$ cat src/rtl/axi4_lite_pkg.sv
`default_nettype none
// +-----------------------------------------------------------------------+
// | axi4_lite_pkg: response codes, FSM encodings, byte-merge helper        |
// | Rev 1.0                                                                |
// +-----------------------------------------------------------------------+
package axi4_lite_pkg;

  localparam logic [1:0] RESP_OKAY   = 2'b00;
  localparam logic [1:0] RESP_SLVERR = 2'b10;

  typedef enum logic [0:0] {
    W_IDLE = 1'b0,
    W_RESP = 1'b1
  } w_state_e;

  typedef enum logic [0:0] {
    R_IDLE = 1'b0,
    R_DATA = 1'b1
  } r_state_e;

  function automatic logic [31:0] strb_merge(input logic [31:0] old_v,
                                             input logic [31:0] new_v,
                                             input logic [3:0]  strb);
    logic [31:0] res;
    res = old_v;
    for (int b = 0; b < 4; b++) begin
      if (strb[b]) res[8*b +: 8] = new_v[8*b +: 8];
    end
    return res;
  endfunction

endpackage
`default_nettype wire

$ cat src/rtl/axi4_lite_regfile.sv
`default_nettype none
// +-----------------------------------------------------------------------+
// | axi4_lite_regfile: NUM_REGS x 32 storage, strobed write, comb read     |
// | Rev 1.0                                                                |
// +-----------------------------------------------------------------------+
module axi4_lite_regfile
  import axi4_lite_pkg::*;
#(
  parameter int NUM_REGS = 8,
  parameter int IDX_W    = $clog2(NUM_REGS)
) (
  input  logic                   clk,
  input  logic                   rst,
  input  logic                   i_we,
  input  logic [IDX_W-1:0]       i_widx,
  input  logic [31:0]            i_wdata,
  input  logic [3:0]             i_wstrb,
  input  logic [IDX_W-1:0]       i_ridx,
  output logic [31:0]            o_rdata,
  output logic [NUM_REGS*32-1:0] o_regs
);

  logic [31:0] regs_q [NUM_REGS];
  logic [31:0] regs_d [NUM_REGS];

  always_comb begin
    regs_d = regs_q;
    if (i_we) regs_d[i_widx] = strb_merge(regs_q[i_widx], i_wdata, i_wstrb);
  end

  always_ff @(posedge clk or posedge rst) begin
    if (rst) regs_q <= '{default: '0};
    else     regs_q <= regs_d;
  end

  // Read sees the current contents, so a same-edge write is not visible yet.
  assign o_rdata = regs_q[i_ridx];

  for (genvar k = 0; k < NUM_REGS; k++) begin : g_flat
    assign o_regs[32*k +: 32] = regs_q[k];
  end

endmodule
`default_nettype wire

$ cat src/rtl/axi4_lite_slave_regs.sv
`default_nettype none
// +-----------------------------------------------------------------------+
// | axi4_lite_slave_regs: AXI4-Lite responder backed by a register bank    |
// | Rev 1.0                                                                |
// +-----------------------------------------------------------------------+
module axi4_lite_slave_regs
  import axi4_lite_pkg::*;
#(
  parameter int ADDR_WIDTH = 32,
  parameter int DATA_WIDTH = 32,
  parameter int NUM_REGS   = 8
) (
  input  logic                    ACLK,
  input  logic                    ARESET,
  input  logic                    AWVALID,
  output logic                    AWREADY,
  input  logic [ADDR_WIDTH-1:0]   AWADDR,
  input  logic [2:0]              AWPROT,
  input  logic                    WVALID,
  output logic                    WREADY,
  input  logic [DATA_WIDTH-1:0]   WDATA,
  input  logic [DATA_WIDTH/8-1:0] WSTRB,
  output logic                    BVALID,
  input  logic                    BREADY,
  output logic [1:0]              BRESP,
  input  logic                    ARVALID,
  output logic                    ARREADY,
  input  logic [ADDR_WIDTH-1:0]   ARADDR,
  input  logic [2:0]              ARPROT,
  output logic                    RVALID,
  input  logic                    RREADY,
  output logic [DATA_WIDTH-1:0]   RDATA,
  output logic [1:0]              RRESP,
  output logic [NUM_REGS*32-1:0]  REGS
);

  localparam int IDX_W = $clog2(NUM_REGS);

  w_state_e         w_state_q, w_state_d;
  r_state_e         r_state_q, r_state_d;
  logic             rdy_en_q;
  logic             aw_got_q, aw_got_d, w_got_q, w_got_d;
  logic [IDX_W-1:0] aw_idx_q, aw_idx_d;
  logic             aw_ok_q, aw_ok_d;
  logic [31:0]      wdata_q, wdata_d;
  logic [3:0]       wstrb_q, wstrb_d;
  logic             bvalid_q, bvalid_d;
  logic [1:0]       bresp_q, bresp_d;
  logic             rvalid_q, rvalid_d;
  logic [1:0]       rresp_q, rresp_d;
  logic [31:0]      rdata_q, rdata_d;

  logic             w_aw_fire, w_w_fire, w_ar_fire;
  logic             w_aw_in_range, w_ar_in_range;
  logic             w_rf_we;
  logic [IDX_W-1:0] w_rf_widx;
  logic [31:0]      w_rf_wdata, w_rf_rdata;
  logic [3:0]       w_rf_wstrb;
  logic             w_unused;

  assign w_unused = ^{AWPROT, ARPROT, AWADDR[1:0], ARADDR[1:0]};

  assign w_aw_in_range = ~|AWADDR[ADDR_WIDTH-1:2+IDX_W];
  assign w_ar_in_range = ~|ARADDR[ADDR_WIDTH-1:2+IDX_W];

  // rdy_en_q keeps every READY low until the first edge after reset release.
  assign AWREADY = rdy_en_q && (w_state_q == W_IDLE) && !aw_got_q;
  assign WREADY  = rdy_en_q && (w_state_q == W_IDLE) && !w_got_q;
  assign ARREADY = rdy_en_q && (r_state_q == R_IDLE);

  assign w_aw_fire = AWVALID && AWREADY;
  assign w_w_fire  = WVALID && WREADY;
  assign w_ar_fire = ARVALID && ARREADY;

  always_comb begin
    w_state_d  = w_state_q;
    aw_got_d   = aw_got_q;
    w_got_d    = w_got_q;
    aw_idx_d   = aw_idx_q;
    aw_ok_d    = aw_ok_q;
    wdata_d    = wdata_q;
    wstrb_d    = wstrb_q;
    bvalid_d   = bvalid_q;
    bresp_d    = bresp_q;
    w_rf_we    = 1'b0;
    w_rf_widx  = aw_idx_q;
    w_rf_wdata = wdata_q;
    w_rf_wstrb = wstrb_q;
    case (w_state_q)
      W_IDLE: begin
        if (w_aw_fire) begin
          aw_got_d = 1'b1;
          aw_idx_d = AWADDR[2 +: IDX_W];
          aw_ok_d  = w_aw_in_range;
        end
        if (w_w_fire) begin
          w_got_d = 1'b1;
          wdata_d = WDATA;
          wstrb_d = WSTRB;
        end
        // Commit on the edge that completes the later of the two handshakes.
        if (aw_got_d && w_got_d) begin
          w_rf_we    = aw_ok_d;
          w_rf_widx  = aw_idx_d;
          w_rf_wdata = wdata_d;
          w_rf_wstrb = wstrb_d;
          aw_got_d   = 1'b0;
          w_got_d    = 1'b0;
          bvalid_d   = 1'b1;
          bresp_d    = aw_ok_d ? RESP_OKAY : RESP_SLVERR;
          w_state_d  = W_RESP;
        end
      end
      W_RESP: begin
        if (BREADY) begin
          bvalid_d  = 1'b0;
          w_state_d = W_IDLE;
        end
      end
      default: w_state_d = W_IDLE;
    endcase
  end

  always_comb begin
    r_state_d = r_state_q;
    rvalid_d  = rvalid_q;
    rresp_d   = rresp_q;
    rdata_d   = rdata_q;
    case (r_state_q)
      R_IDLE: begin
        if (w_ar_fire) begin
          rvalid_d  = 1'b1;
          rdata_d   = w_ar_in_range ? w_rf_rdata : 32'h0;
          rresp_d   = w_ar_in_range ? RESP_OKAY : RESP_SLVERR;
          r_state_d = R_DATA;
        end
      end
      R_DATA: begin
        if (RREADY) begin
          rvalid_d  = 1'b0;
          r_state_d = R_IDLE;
        end
      end
      default: r_state_d = R_IDLE;
    endcase
  end

  always_ff @(posedge ACLK or posedge ARESET) begin
    if (ARESET) begin
      w_state_q <= W_IDLE;
      r_state_q <= R_IDLE;
      rdy_en_q  <= 1'b0;
      aw_got_q  <= 1'b0;
      w_got_q   <= 1'b0;
      aw_idx_q  <= '0;
      aw_ok_q   <= 1'b0;
      wdata_q   <= 32'h0;
      wstrb_q   <= 4'h0;
      bvalid_q  <= 1'b0;
      bresp_q   <= RESP_OKAY;
      rvalid_q  <= 1'b0;
      rresp_q   <= RESP_OKAY;
      rdata_q   <= 32'h0;
    end else begin
      w_state_q <= w_state_d;
      r_state_q <= r_state_d;
      rdy_en_q  <= 1'b1;
      aw_got_q  <= aw_got_d;
      w_got_q   <= w_got_d;
      aw_idx_q  <= aw_idx_d;
      aw_ok_q   <= aw_ok_d;
      wdata_q   <= wdata_d;
      wstrb_q   <= wstrb_d;
      bvalid_q  <= bvalid_d;
      bresp_q   <= bresp_d;
      rvalid_q  <= rvalid_d;
      rresp_q   <= rresp_d;
      rdata_q   <= rdata_d;
    end
  end

  axi4_lite_regfile #(
    .NUM_REGS (NUM_REGS),
    .IDX_W    (IDX_W)
  ) u_regfile (
    .clk     (ACLK),
    .rst     (ARESET),
    .i_we    (w_rf_we),
    .i_widx  (w_rf_widx),
    .i_wdata (w_rf_wdata),
    .i_wstrb (w_rf_wstrb),
    .i_ridx  (ARADDR[2 +: IDX_W]),
    .o_rdata (w_rf_rdata),
    .o_regs  (REGS)
  );

  assign BVALID = bvalid_q;
  assign BRESP  = bresp_q;
  assign RVALID = rvalid_q;
  assign RRESP  = rresp_q;
  assign RDATA  = rdata_q;

endmodule
`default_nettype wire

$ cat config.mk
export PLATFORM = ihp-sg13g2
export DESIGN_NAME = axi4_lite_slave_regs
export DESIGN_NICKNAME = d
export VERILOG_FILES = /design/src/rtl/axi4_lite_pkg.sv /design/src/rtl/axi4_lite_regfile.sv /design/src/rtl/axi4_lite_slave_regs.sv
export SDC_FILE = /design/constraint.sdc
export NUM_CORES = 1
export LEC_CHECK = 0
export ABC_AREA = 1
export BUFFER_PORTS_ARGS = -buffer_cell sg13g2_buf_1
export CAP_MARGIN = 20
export CORE_MARGIN = 20
export CORE_UTILIZATION = 30
export CTS_BUF_LIST = sg13g2_buf_8
export DETAILED_ROUTE_END_ITERATION = 10
export PLACE_DENSITY = 0.46
export REMOVE_ABC_BUFFERS = 1
export SKIP_CTS_REPAIR_TIMING = 1
export SLEW_MARGIN = 20
export SYNTH_ARGS = -nofsm -noshare
export SYNTH_HDL_FRONTEND = slang
export SYNTH_SLANG_ARGS = --single-unit
$ cat constraint.sdc
create_clock -name ACLK -period 11.6 [get_ports ACLK]
set_clock_uncertainty 0.15 [all_clocks]
set_input_delay 1.16 -clock ACLK [delete_from_list [all_inputs] [get_ports ACLK]]
set_output_delay 1.16 -clock ACLK [all_outputs]
set_load 0.02 [all_outputs]
==> impl_metrics.xml, run 1 <==
<?xml version="1.0" encoding="UTF-8"?>
<metrics>
  <group name="power_and_ir_drop">
    <metric name="switching_fraction_of_total_power" unit="">0.348</metric>
    <metric name="clock_power_share" unit="">0.205</metric>
    <metric name="seq_power_share" unit="">0.490</metric>
    <metric name="pwr-share-comb" unit="">0.306</metric>
    <metric name="power.ir.vdd_worst" unit="V">0.00291</metric>
    <metric name="fin_total_pwr" unit="W">0.00344</metric>
    <metric name="power_report.internal_total" unit="W">0.00224</metric>
    <metric name="net_load_switching_power" unit="W">0.00119</metric>
    <metric name="pwr_density_cell" unit="mW/mm²">82.2</metric>
    <metric name="leakage" unit="nW">5530</metric>
  </group>
  <group name="setup_path">
    <metric name="critical_path.endpoint_type" unit="">flip-flop</metric>
    <metric name="cp-start-kind" unit="">primary input</metric>
    <metric name="crit_required" unit="ns">11.67</metric>
    <metric name="crit_type" unit="">primary input to flip-flop</metric>
    <metric name="critical_path_peak_fanout" unit="">8</metric>
    <metric name="critical_path_arrival" unit="ns">4.29</metric>
  </group>
  <group name="timing">
    <metric name="timing_worst_slew_pin_value" unit="ns">0.813</metric>
    <metric name="slew_viol_final" unit="">0</metric>
    <metric name="timing.final.crit_share" unit="">0.364</metric>
    <metric name="finalSetupTns" unit="ns">0</metric>
    <metric name="final_period_minus_worst_setup_slack" unit="ns">4.22</metric>
    <metric name="final-setup-viol-count" unit="">0</metric>
    <metric name="grt_setup_unrepaired" unit="">false</metric>
    <metric name="holdWs" unit="ns">0.139</metric>
    <metric name="peak_clock_frequency_supported_by_timing" unit="MHz">237</metric>
    <metric name="max_slew_margin" unit="">0.676</metric>
    <metric name="drv_fanout" unit="">0</metric>
    <metric name="final_hold_viol_count" unit="">0</metric>
  </group>
  <group name="cts">
    <metric name="tritoncts" unit="">built</metric>
    <metric name="cts_num_sinks" unit="">337</metric>
    <metric name="htree_depth" unit="">3</metric>
    <metric name="clk_pin_slew" unit="ns">0.04</metric>
    <metric name="max-clock-path-buffers" unit="">3</metric>
    <metric name="root_buffer" unit="">sg13g2_buf_8</metric>
    <metric name="clkLatencyLatePin" unit="ns">0.34</metric>
    <metric name="cts_inserted_buffers" unit="">52</metric>
  </group>
  <group name="synth">
    <metric name="synth_ff_type" unit="">sg13g2_dfrbpq_1</metric>
    <metric name="synth.yosys.warnings" unit="">1</metric>
    <metric name="post_synth_main_area_contributors" unit="">sg13g2_dfrbpq_1, sg13g2_nand2_2, sg13g2_nand2_1</metric>
    <metric name="synth_largest_type_area_fraction" unit="">0.422</metric>
    <metric name="syn_area" unit="mm²">0.0392</metric>
    <metric name="synth.distinct_cells" unit="">29</metric>
    <metric name="netlist_top_cells_count" unit="">sg13g2_nand2_1, sg13g2_nand2_2, sg13g2_dfrbpq_1, sg13g2_a21oi_1, sg13g2_o21ai_1</metric>
    <metric name="postSynthAreaPerCell" unit="µm²">14.4</metric>
    <metric name="post-synth-top-area-cell" unit="">sg13g2_dfrbpq_1</metric>
    <metric name="synth_most_common_cell" unit="">sg13g2_nand2_1</metric>
    <metric name="portion_of_the_post_synthesis_area_used_by_sequential_elements" unit="">0.422</metric>
    <metric name="ys_seq_elements" unit="">337</metric>
    <metric name="netlist_instances" unit="">2720</metric>
  </group>
  <group name="placed_design">
    <metric name="placed_area" unit="mm²">0.0405</metric>
    <metric name="io_buffers" unit="">397</metric>
    <metric name="post-dp-hpwl" unit="µm">105000</metric>
    <metric name="place.gp.congestion" unit="">0.536</metric>
  </group>
  <group name="global_routing">
    <metric name="first_global_vias" unit="">20000</metric>
    <metric name="grt_start_max_net_pins" unit="">9</metric>
    <metric name="groute.usage.overall" unit="">0.105</metric>
    <metric name="initial_antenna_violation_count" unit="">0</metric>
    <metric name="grt_overflow" unit="">0</metric>
    <metric name="grt_pass1_wl" unit="µm">185000</metric>
  </group>
  <group name="cells_and_area">
    <metric name="multi_input_area" unit="mm²">0.0179</metric>
    <metric name="design.final.nets" unit="">3342</metric>
    <metric name="antenna_cells" unit="">0</metric>
    <metric name="post_route_cells_drive_above_1_share" unit="">0.209</metric>
    <metric name="finalInstanceArea" unit="mm²">0.0418</metric>
    <metric name="flow.area_growth_from_synthesis" unit="%">6.86</metric>
    <metric name="num-fill-cells" unit="">8765</metric>
    <metric name="seq_area" unit="mm²">0.0165</metric>
  </group>
  <group name="floorplan">
    <metric name="die_area" unit="mm²">0.161</metric>
    <metric name="die_w" unit="µm">401</metric>
    <metric name="core_area" unit="mm²">0.128</metric>
    <metric name="floorplan.initialDensity" unit="">0.305</metric>
    <metric name="n_tap_cell" unit="">0</metric>
    <metric name="core.rowCount" unit="">94</metric>
    <metric name="die_span_in_y" unit="µm">401</metric>
    <metric name="top_level_ports" unit="">410</metric>
  </group>
  <group name="status">
    <metric name="status" unit="">completed</metric>
  </group>
  <group name="route">
    <metric name="first_pass_iters" unit="">4</metric>
    <metric name="detail_route.wirelength" unit="µm">133000</metric>
    <metric name="drtIter0Drc" unit="">1141</metric>
    <metric name="vias" unit="">20100</metric>
    <metric name="antenna_left" unit="">0</metric>
    <metric name="avgRoutedWirePerCell" unit="µm">41.2</metric>
    <metric name="post-route-drc-count" unit="">0</metric>
    <metric name="vias_per_cell" unit="">6.19</metric>
  </group>
  <group name="worst_hold_path">
    <metric name="hold_class" unit="">flip-flop to flip-flop</metric>
  </group>
  <group name="flow_run">
    <metric name="max-cap-violations" unit="">0</metric>
  </group>
</metrics>
## registers in the layout (all words and copies together), names as in the netlist
signal / flops
RRESP: 1
aw_got_q: 1
r_state_q: 1
w_got_q: 1
u_regfile.o_regs: 256
w_state_q: 1
RDATA: 32
BVALID: 1
rdy_en_q: 1
wdata_q: 32
wstrb_q: 4
aw_ok_q: 1
BRESP: 1
RVALID: 1
aw_idx_q: 3
## layout make-up
class	instances	share of cell area
timing repair buffer	673	0.117
clock inverter	6	0.000824
multi-input combinational	1973	0.428
clock buffer	57	0.0321
sequential	337	0.395
inverter	189	0.0268
tie	3	0.000520
## cell usage in the layout, fill, tap and decap left out, types with 4 or more instances in the layout
| cell | n |
|---|---|
| sg13g2_nand3_1 | 172 |
| sg13g2_nand2_2 | 541 |
| sg13g2_a21oi_1 | 242 |
| sg13g2_nor4_1 | 12 |
| sg13g2_nand2_1 | 559 |
| sg13g2_nor3_1 | 4 |
| sg13g2_a21oi_2 | 13 |
| sg13g2_inv_1 | 174 |
| sg13g2_dfrbpq_1 | 337 |
| sg13g2_buf_8 | 57 |
| sg13g2_nor2b_1 | 29 |
| sg13g2_nor2b_2 | 8 |
| sg13g2_nor2_1 | 78 |
| sg13g2_nand2b_1 | 87 |
| sg13g2_inv_2 | 8 |
| sg13g2_inv_4 | 12 |
| sg13g2_o21ai_1 | 188 |
| sg13g2_nor2_2 | 35 |
| sg13g2_buf_1 | 673 |
## per-stage QoR
stage	worst slack [ns]	std cells	utilization
floorplan	4.41	2502	-
global placement	7.09	3175	0.315
detailed placement	7.05	3175	0.315
CTS	7.43	3238	0.326
global route	7.20	3238	0.326
finish	7.38	3238	0.326
## worst max-delay path, stage by stage
cell and delay (ns):
sg13g2_buf_1 0.12, sg13g2_nand3_1 0.33, sg13g2_nand2_1 0.11, sg13g2_nand2_2 0.07, sg13g2_nand2_2 0.04, sg13g2_nand2_2 0.24, sg13g2_nor2_2 0.22, sg13g2_buf_1 0.36
sg13g2_inv_8 0.14, sg13g2_nor2_2 0.20, sg13g2_buf_1 0.33, sg13g2_buf_1 0.35, sg13g2_buf_1 0.39, sg13g2_nand3_1 0.17, sg13g2_nand2_2 0.05
## power by group through the flow
stage	sequential [W]	combinational (W)	clock, W
finish	0.00168	0.00105	0.000703
global route	0.00169	0.00115	0.000745
CTS	0.00168	0.00105	0.000700
detailed placement	0.00170	0.00105	0
global placement	0.00170	0.00105	0
floorplan	0.00172	0.000583	0
## metal layers
| metal | track usage | part of all wire | vias up | wire length (µm) |
|---|---|---|---|---|
| Metal4 | 0.00282 | 0.032 | 2 | 4330 |
| Metal2 | 0.239 | 0.48 | 9672 | 64100 |
| Metal3 | 0.185 | 0.49 | 531 | 65000 |
| Metal1 | - | - | 9847 | - |
| Metal5 | 0 | 0 | - | 0 |
## cells by family (layout without fill, tap and decap cells)
family / Yosys count / after routing / synth area share
AO/OA/AOI/OAI: 445 / 445 / 0.105
buffers and inverters: 408 / 925 / 0.120
flip-flops: 337 / 337 / 0.422
other: 2 / 3 / 0.000371
AND/OR/NAND/NOR: 1528 / 1528 / 0.353
## final timing paths
path                                   from               endpoint  slack [ns]  cells after the start
worst max register to register    w_state_q  u_regfile.o_regs[111]        7.98                     15
min in group asynchronous            ARESET    u_regfile.o_regs[9]        1.14                      3
worst max-delay path                AWVALID  u_regfile.o_regs[111]        7.38                     15
worst min-delay path            wdata_q[15]            wdata_q[15]        0.14                      2
max in group asynchronous            ARESET  u_regfile.o_regs[150]        8.28                     10
worst min register to register  wdata_q[15]            wdata_q[15]        0.14                      2
(Power assumes the default switching activity.)
==> inputs of run 2 (changes only) <==
Settings changed: PLACE_DENSITY 0.46 to 0.48.
Clock period 11.6 ns to 3.6 ns, I/O delays scaled along.
==> run 2 against run 1 <==
- worst setup slack worse by 6.7 ns
- routed wire length down 3.2%
- the flow now finishes with violations (fanout limit)
- sequential power rose to 3.2 times the previous value
- via count is 2.6% lower
- design area increased by 0.71%
- global-route usage fell by 0.29 points
- largest power group unchanged
- critical path type is now flip-flop to flip-flop
- sequential cell count unchanged
- sequential share of layout area shrank 0.28 points
==> impl_metrics.xml, run 2 (same netlist as run 1, synthesis figures left out) <==
<?xml version="1.0" encoding="UTF-8"?>
<metrics>
  <group name="placed_design">
    <metric name="post-dp-hpwl" unit="µm">102000</metric>
    <metric name="preCtsSetupSlack" unit="ns">0.505</metric>
    <metric name="place.gp.congestion" unit="">0.534</metric>
    <metric name="io_buffers" unit="">397</metric>
  </group>
  <group name="setup_path">
    <metric name="worst_path_most_repeated_cell" unit="">sg13g2_nand2_2</metric>
    <metric name="cp_cell_sequence" unit="">nor2_2 &gt; nand3_1 &gt; nand2_1 &gt; nand2_2 &gt; nand2_1 &gt; nand2_2 &gt; nor2_2 &gt; buf_1 &gt; buf_1 &gt; nand2_1 &gt; nand2_2 &gt; nor2_2 &gt; nand2_1 &gt; nand3_1 &gt; nand2_2 &gt; nand2_2 &gt; nand2_2</metric>
    <metric name="critical_path_arrival" unit="ns">2.97</metric>
    <metric name="timing.critical_path.slowest_stage_cell" unit="">sg13g2_buf_1</metric>
    <metric name="cp-start-kind" unit="">flip-flop</metric>
    <metric name="reg2reg_slack" unit="ns">0.69</metric>
    <metric name="rr_startpoint" unit="">w_state_q</metric>
    <metric name="critPathBufInv" unit="">2</metric>
    <metric name="critical_path.endpoint_type" unit="">flip-flop</metric>
    <metric name="critical_path_peak_fanout" unit="">9</metric>
    <metric name="timing.reg2reg.worst_path_depth" unit="">17</metric>
    <metric name="max_stage_delay" unit="ns">0.45</metric>
    <metric name="path_delay_family" unit="">simple AND/OR/NAND/NOR gates</metric>
    <metric name="crit_required" unit="ns">3.67</metric>
    <metric name="crit_type" unit="">flip-flop to flip-flop</metric>
    <metric name="ff_to_ff_end" unit="">u_regfile.o_regs[70]</metric>
  </group>
  <group name="timing">
    <metric name="slew_viol_final" unit="">0</metric>
    <metric name="drv_fanout" unit="">1</metric>
    <metric name="grt_setup_unrepaired" unit="">false</metric>
    <metric name="timing_worst_slew_pin_value" unit="ns">0.611</metric>
    <metric name="final_worst_slack" unit="ns">0.695</metric>
    <metric name="final_period_minus_worst_setup_slack" unit="ns">2.91</metric>
    <metric name="final_hold_viol_count" unit="">0</metric>
    <metric name="peak_clock_frequency_supported_by_timing" unit="MHz">344</metric>
    <metric name="final-setup-viol-count" unit="">0</metric>
    <metric name="finalSetupTns" unit="ns">0</metric>
    <metric name="max_slew_margin" unit="">0.756</metric>
    <metric name="timing.final.crit_share" unit="">0.807</metric>
  </group>
  <group name="cts">
    <metric name="tritoncts" unit="">built</metric>
    <metric name="cts_inserted_buffers" unit="">52</metric>
    <metric name="clk_pin_slew" unit="ns">0.04</metric>
    <metric name="max-clock-path-buffers" unit="">3</metric>
    <metric name="htree_depth" unit="">3</metric>
    <metric name="clkLatencyLatePin" unit="ns">0.34</metric>
    <metric name="cts_num_sinks" unit="">337</metric>
    <metric name="root_buffer" unit="">sg13g2_buf_8</metric>
  </group>
  <group name="power_and_ir_drop">
    <metric name="leakage" unit="nW">5530</metric>
    <metric name="pwr_density_cell" unit="mW/mm²">263</metric>
    <metric name="fin_total_pwr" unit="W">0.0111</metric>
    <metric name="power.ir.vdd_worst" unit="V">0.0123</metric>
  </group>
  <group name="route">
    <metric name="wl_metal4" unit="µm">1990</metric>
    <metric name="vias_per_cell" unit="">5.98</metric>
    <metric name="metal2Wirelength" unit="µm">62800</metric>
    <metric name="antenna_left" unit="">0</metric>
    <metric name="metal3_wirelength" unit="µm">64500</metric>
    <metric name="avgRoutedWirePerCell" unit="µm">39.6</metric>
    <metric name="drtIter0Drc" unit="">1061</metric>
    <metric name="vias" unit="">19500</metric>
    <metric name="post-route-drc-count" unit="">0</metric>
    <metric name="detail_route.wirelength" unit="µm">129000</metric>
    <metric name="first_pass_iters" unit="">4</metric>
  </group>
  <group name="floorplan">
    <metric name="top_level_ports" unit="">410</metric>
    <metric name="floorplan.initialDensity" unit="">0.305</metric>
    <metric name="core.rowCount" unit="">94</metric>
    <metric name="die_w" unit="µm">401</metric>
    <metric name="die_area" unit="mm²">0.161</metric>
    <metric name="die_span_in_y" unit="µm">401</metric>
    <metric name="core_area" unit="mm²">0.128</metric>
    <metric name="n_tap_cell" unit="">0</metric>
  </group>
  <group name="global_routing">
    <metric name="groute.usage.overall" unit="">0.103</metric>
    <metric name="grt_pass1_wl" unit="µm">179000</metric>
    <metric name="grt_overflow" unit="">0</metric>
    <metric name="first_global_vias" unit="">19900</metric>
    <metric name="initial_antenna_violation_count" unit="">2</metric>
    <metric name="grt_start_max_net_pins" unit="">9</metric>
  </group>
  <group name="worst_hold_path">
    <metric name="hold_class" unit="">primary input to flip-flop</metric>
    <metric name="timing.hold.worst_path_depth" unit="">3</metric>
    <metric name="hold_path_startpoint" unit="">WDATA[26]</metric>
    <metric name="worstHoldEndpoint" unit="">wdata_q[26]</metric>
  </group>
  <group name="status">
    <metric name="status" unit="">complete, but fails checks</metric>
    <metric name="violations_in_the_final_reports" unit="">fanout limit</metric>
  </group>
  <group name="cells_and_area">
    <metric name="final_cell_mix" unit="">sg13g2_buf_1, sg13g2_nand2_1, sg13g2_nand2_2, sg13g2_dfrbpq_1, sg13g2_a21oi_1</metric>
    <metric name="final_common_cell" unit="">sg13g2_buf_1</metric>
    <metric name="flow.area_growth_from_synthesis" unit="%">7.62</metric>
    <metric name="num-fill-cells" unit="">8696</metric>
    <metric name="design.final.nets" unit="">3371</metric>
    <metric name="number_of_flip_flops_under_the_largest_register_name" unit="">256</metric>
    <metric name="postLayoutCoreUtil" unit="">0.329</metric>
    <metric name="post_route_cells_drive_above_1_share" unit="">0.213</metric>
  </group>
  <group name="flow_run">
    <metric name="max-cap-violations" unit="">0</metric>
  </group>
</metrics>
==> run 2: cell types whose count changed in the layout (fill, tap and decap cells not counted) <==
cell,previous run,this run
sg13g2_dlygate4sd3_1,0,3
sg13g2_antennanp,0,1
sg13g2_buf_2,0,17
sg13g2_buf_4,0,3
sg13g2_buf_1,673,679
==> run 2: worst max-delay path by stage <==
stage               from                     to  slack, ns  cells past startpoint
3_5_place_dp     AWVALID  u_regfile.o_regs[234]       0.50                     11
6_report       w_state_q   u_regfile.o_regs[70]       0.69                     17
3_3_place_gp     AWVALID  u_regfile.o_regs[243]       0.56                     11
5_1_grt        w_state_q  u_regfile.o_regs[247]       0.45                     12
2_1_floorplan     ARESET               BRESP[1]      -2.79                      1
4_1_cts        w_state_q  u_regfile.o_regs[234]       0.65                     11
==> run 2: stage by stage <==
step | hold slack [ns] | instances | area [µm²]
after floorplan | 0.119 | 2502 | 35600
after global placement | 0.128 | 3201 | 40700
after detailed placement | 0.132 | 3201 | 40700
after CTS | -0.0186 | 3264 | 42100
after global routing | 0.0111 | 3267 | 42100
final | 0.0611 | 3268 | 42100
==> run 2: power by group <==
group | switching, W | internal [W]
Combinational | 0.00269 | 0.000719
Clock | 0.00108 | 0.00117
Sequential | 0.0000685 | 0.00536
==> run 2: final cells by class <==
| class | instances | area (µm²) | share of cell area |
|---|---|---|---|
| inverters | 189 | 1120 | 0.0266 |
| multi-input cells | 1973 | 17900 | 0.425 |
| tie cells | 3 | 21.8 | 0.000517 |
| repair buffers | 702 | 5170 | 0.123 |
| diodes | 1 | 5.44 | 0.000129 |
| clock inverters | 6 | 34.5 | 0.000818 |
| flip-flops and latches | 337 | 16500 | 0.392 |
| clock buffers | 57 | 1340 | 0.0319 |
==> run 2: layer usage <==
layer,up-vias,part of all wire,GRT usage
Metal5,-,0.00013,0
Metal4,4,0.015,0.000261
Metal3,324,0.50,0.186
Metal2,9287,0.49,0.227
Metal1,9914,-,-
==> run 2: worst register-to-register path: cells and delay by family (launching register included) <==
kind          cells  stage delay (ns)
simple gates     15             1.58
buf+inv           2             0.82
flops             1             0.24
==> inputs of run 3 (changes only) <==
Settings changed: ABC_AREA 1 to 0, PLACE_DENSITY 0.48 to 0.46.
Clock period 3.6 ns to 3 ns, I/O delays scaled along.
==> run 3 against run 2 <==
- global-route usage shrank 0.27 points
- critical path depth shrank 8
- maximum frequency grew 6.2%
- critical endpoint is now u_regfile.o_regs[187]
- total power grew 15%
- the run now ends clean
- routed wire length shrank 9.6%
- area after synthesis shrank 8.6%
- non-clock buffer count shrank 7
- largest cell class is now sequential cells
==> impl_metrics.xml, run 3 <==
<?xml version="1.0" encoding="UTF-8"?>
<metrics>
  <group name="timing">
    <metric name="slew_viol_final" unit="">0</metric>
    <metric name="peak_clock_frequency_supported_by_timing" unit="MHz">366</metric>
    <metric name="timing_worst_slew_pin_value" unit="ns">0.731</metric>
    <metric name="timing.final.crit_share" unit="">0.912</metric>
    <metric name="final_period_minus_worst_setup_slack" unit="ns">2.74</metric>
    <metric name="final_hold_viol_count" unit="">0</metric>
    <metric name="final-setup-viol-count" unit="">0</metric>
    <metric name="grt_setup_unrepaired" unit="">false</metric>
    <metric name="drv_fanout" unit="">0</metric>
    <metric name="max_slew_margin" unit="">0.708</metric>
    <metric name="finalSetupTns" unit="ns">0</metric>
  </group>
  <group name="power_and_ir_drop">
    <metric name="leakage" unit="nW">5040</metric>
    <metric name="pwr_density_cell" unit="mW/mm²">320</metric>
    <metric name="power.ir.vdd_worst" unit="V">0.00546</metric>
  </group>
  <group name="cells_and_area">
    <metric name="number_of_flip_flops_under_the_largest_register_name" unit="">256</metric>
    <metric name="final_common_cell" unit="">sg13g2_buf_1</metric>
    <metric name="antenna_cells" unit="">0</metric>
    <metric name="post_route_cells_drive_above_1_share" unit="">0.0847</metric>
    <metric name="design.final.nets" unit="">2313</metric>
    <metric name="final_cell_mix" unit="">sg13g2_buf_1, sg13g2_mux2_1, sg13g2_dfrbpq_1, sg13g2_a22oi_1, sg13g2_a221oi_1</metric>
    <metric name="finalInstanceArea" unit="mm²">0.0399</metric>
    <metric name="flow.area_growth_from_synthesis" unit="%">11.6</metric>
  </group>
  <group name="global_routing">
    <metric name="grt_pass1_wl" unit="µm">161000</metric>
    <metric name="grt_start_max_net_pins" unit="">9</metric>
    <metric name="first_global_vias" unit="">16400</metric>
    <metric name="gr-usage-metal3" unit="">0.174</metric>
    <metric name="grt_overflow" unit="">0</metric>
    <metric name="grtUsagemetal2" unit="">0.228</metric>
    <metric name="global_route.usage.metal4" unit="">0.00263</metric>
    <metric name="initial_antenna_violation_count" unit="">0</metric>
    <metric name="top_usage_layer" unit="">Metal2</metric>
    <metric name="groute.usage.overall" unit="">0.0999</metric>
  </group>
  <group name="synth">
    <metric name="netlist_instances" unit="">1647</metric>
    <metric name="synth.yosys.warnings" unit="">1</metric>
    <metric name="post_synth_main_area_contributors" unit="">sg13g2_dfrbpq_1, sg13g2_mux2_1, sg13g2_mux4_1</metric>
    <metric name="post-synth-top-area-cell" unit="">sg13g2_dfrbpq_1</metric>
    <metric name="synth_ff_type" unit="">sg13g2_dfrbpq_1</metric>
    <metric name="netlist_top_cells_count" unit="">sg13g2_mux2_1, sg13g2_dfrbpq_1, sg13g2_a22oi_1, sg13g2_a221oi_1, sg13g2_inv_1</metric>
    <metric name="synth.distinct_cells" unit="">39</metric>
    <metric name="syn_area" unit="mm²">0.0358</metric>
    <metric name="postSynthAreaPerCell" unit="µm²">21.7</metric>
    <metric name="portion_of_the_post_synthesis_area_used_by_sequential_elements" unit="">0.461</metric>
    <metric name="ys_seq_elements" unit="">337</metric>
    <metric name="synth_largest_type_area_fraction" unit="">0.461</metric>
    <metric name="synth_most_common_cell" unit="">sg13g2_mux2_1</metric>
  </group>
  <group name="placed_design">
    <metric name="post-dp-hpwl" unit="µm">91300</metric>
    <metric name="io_buffers" unit="">397</metric>
    <metric name="placed_area" unit="mm²">0.0379</metric>
    <metric name="place.gp.congestion" unit="">0.575</metric>
  </group>
  <group name="setup_path">
    <metric name="timing.reg2reg.worst_path_depth" unit="">9</metric>
    <metric name="timing.critical_path.slowest_stage_cell" unit="">sg13g2_a221oi_1</metric>
    <metric name="max_stage_delay" unit="ns">0.46</metric>
    <metric name="critical_path_peak_fanout" unit="">8</metric>
    <metric name="critical_path_arrival" unit="ns">2.80</metric>
    <metric name="cp_cell_sequence" unit="">nand2b_2 &gt; buf_1 &gt; a221oi_1 &gt; nand2_2 &gt; nor2b_2 &gt; nand2_2 &gt; nor2_2 &gt; buf_1 &gt; mux2_1</metric>
    <metric name="crit_required" unit="ns">3.06</metric>
    <metric name="crit_type" unit="">flip-flop to flip-flop</metric>
    <metric name="critical_path.endpoint_type" unit="">flip-flop</metric>
    <metric name="cp-start-kind" unit="">flip-flop</metric>
  </group>
  <group name="floorplan">
    <metric name="n_tap_cell" unit="">0</metric>
    <metric name="top_level_ports" unit="">410</metric>
    <metric name="die_area" unit="mm²">0.148</metric>
    <metric name="die_w" unit="µm">385</metric>
    <metric name="core_area" unit="mm²">0.117</metric>
    <metric name="floorplan.initialDensity" unit="">0.305</metric>
    <metric name="die_span_in_y" unit="µm">385</metric>
    <metric name="core.rowCount" unit="">90</metric>
  </group>
  <group name="worst_hold_path">
    <metric name="hold_class" unit="">primary input to flip-flop</metric>
    <metric name="timing.hold.worst_path_depth" unit="">2</metric>
  </group>
  <group name="route">
    <metric name="first_pass_iters" unit="">5</metric>
    <metric name="post-route-drc-count" unit="">0</metric>
    <metric name="vias_per_cell" unit="">7.11</metric>
    <metric name="detail_route.wirelength" unit="µm">117000</metric>
    <metric name="avgRoutedWirePerCell" unit="µm">52.9</metric>
    <metric name="vias" unit="">15700</metric>
    <metric name="drtIter0Drc" unit="">854</metric>
    <metric name="antenna_left" unit="">0</metric>
  </group>
  <group name="cts">
    <metric name="max-clock-path-buffers" unit="">3</metric>
    <metric name="clkLatencyLatePin" unit="ns">0.34</metric>
    <metric name="htree_depth" unit="">3</metric>
    <metric name="clk_pin_slew" unit="ns">0.04</metric>
    <metric name="cts_num_sinks" unit="">337</metric>
    <metric name="root_buffer" unit="">sg13g2_buf_8</metric>
    <metric name="cts_inserted_buffers" unit="">52</metric>
    <metric name="tritoncts" unit="">built</metric>
  </group>
  <group name="status">
    <metric name="status" unit="">completed</metric>
  </group>
  <group name="flow_run">
    <metric name="max-cap-violations" unit="">0</metric>
  </group>
</metrics>
## run 3: path summary, 6_finish.rpt
kind / from / to / slack, ns
min in group asynchronous: ARESET / u_regfile.o_regs[7] / 0.21
worst min-delay path: WDATA[25] / wdata_q[25] / 0.05
worst min register to register: BRESP[1] / BRESP[1] / 0.14
worst max-delay path: w_state_q / u_regfile.o_regs[187] / 0.26
worst max register to register: w_state_q / u_regfile.o_regs[187] / 0.26
max in group asynchronous: ARESET / u_regfile.o_regs[35] / 1.65
## run 3: area by class of cell
type	count	area [µm²]
inverters	95	528
repair buffers	695	5670
fillers	7546	77500
tie cells	3	21.8
clock inverters	4	27.2
flip-flops and latches	337	16500
multi-input cells	1016	15800
clock buffers	57	1340
## run 3: report_power, final
group | switching [W] | internal (W)
Clock | 0.00123 | 0.00140
Combinational | 0.00226 | 0.00128
Sequential | 0.000135 | 0.00647
## run 3: cells by family (layout without fill, tap and decap cells)
family          count (synthesis)  count (layout)  synth area share
mux                           474             474             0.276
flops                         337             337             0.461
compound gates                302             302             0.101
buf+inv                       292             851            0.0959
simple gates                  240             240            0.0647
other cells                     2               3          0.000406
## run 3: per-stage QoR
step / util / setup slack (ns) / hold slack [ns] / power (W) / std cells
2_1_floorplan: - / -3.33 / 0.140 / 0.00867 / 1451
4_1_cts: 0.335 / 0.191 / -0.0671 / 0.0127 / 2163
3_3_place_gp: 0.323 / 0.0900 / 0.131 / 0.0101 / 2102
5_1_grt: 0.340 / 0.00197 / 0.00291 / 0.0133 / 2207
6_report: 0.340 / 0.265 / 0.0471 / 0.0128 / 2207
3_5_place_dp: 0.323 / 0.0952 / 0.130 / 0.0101 / 2102
## run 3: critical path: cells and delay by family (launching register included)
family | cells | cell delay (ns)
simple gates | 5 | 1.08
buf+inv | 2 | 0.48
compound gates | 1 | 0.46
flops | 1 | 0.23
mux | 1 | 0.22
## run 3: metal layers
metal   part of all wire  wire length, µm
Metal2              0.49            56700
Metal3              0.48            56600
Metal4             0.029             3370
Metal5           0.00044               51
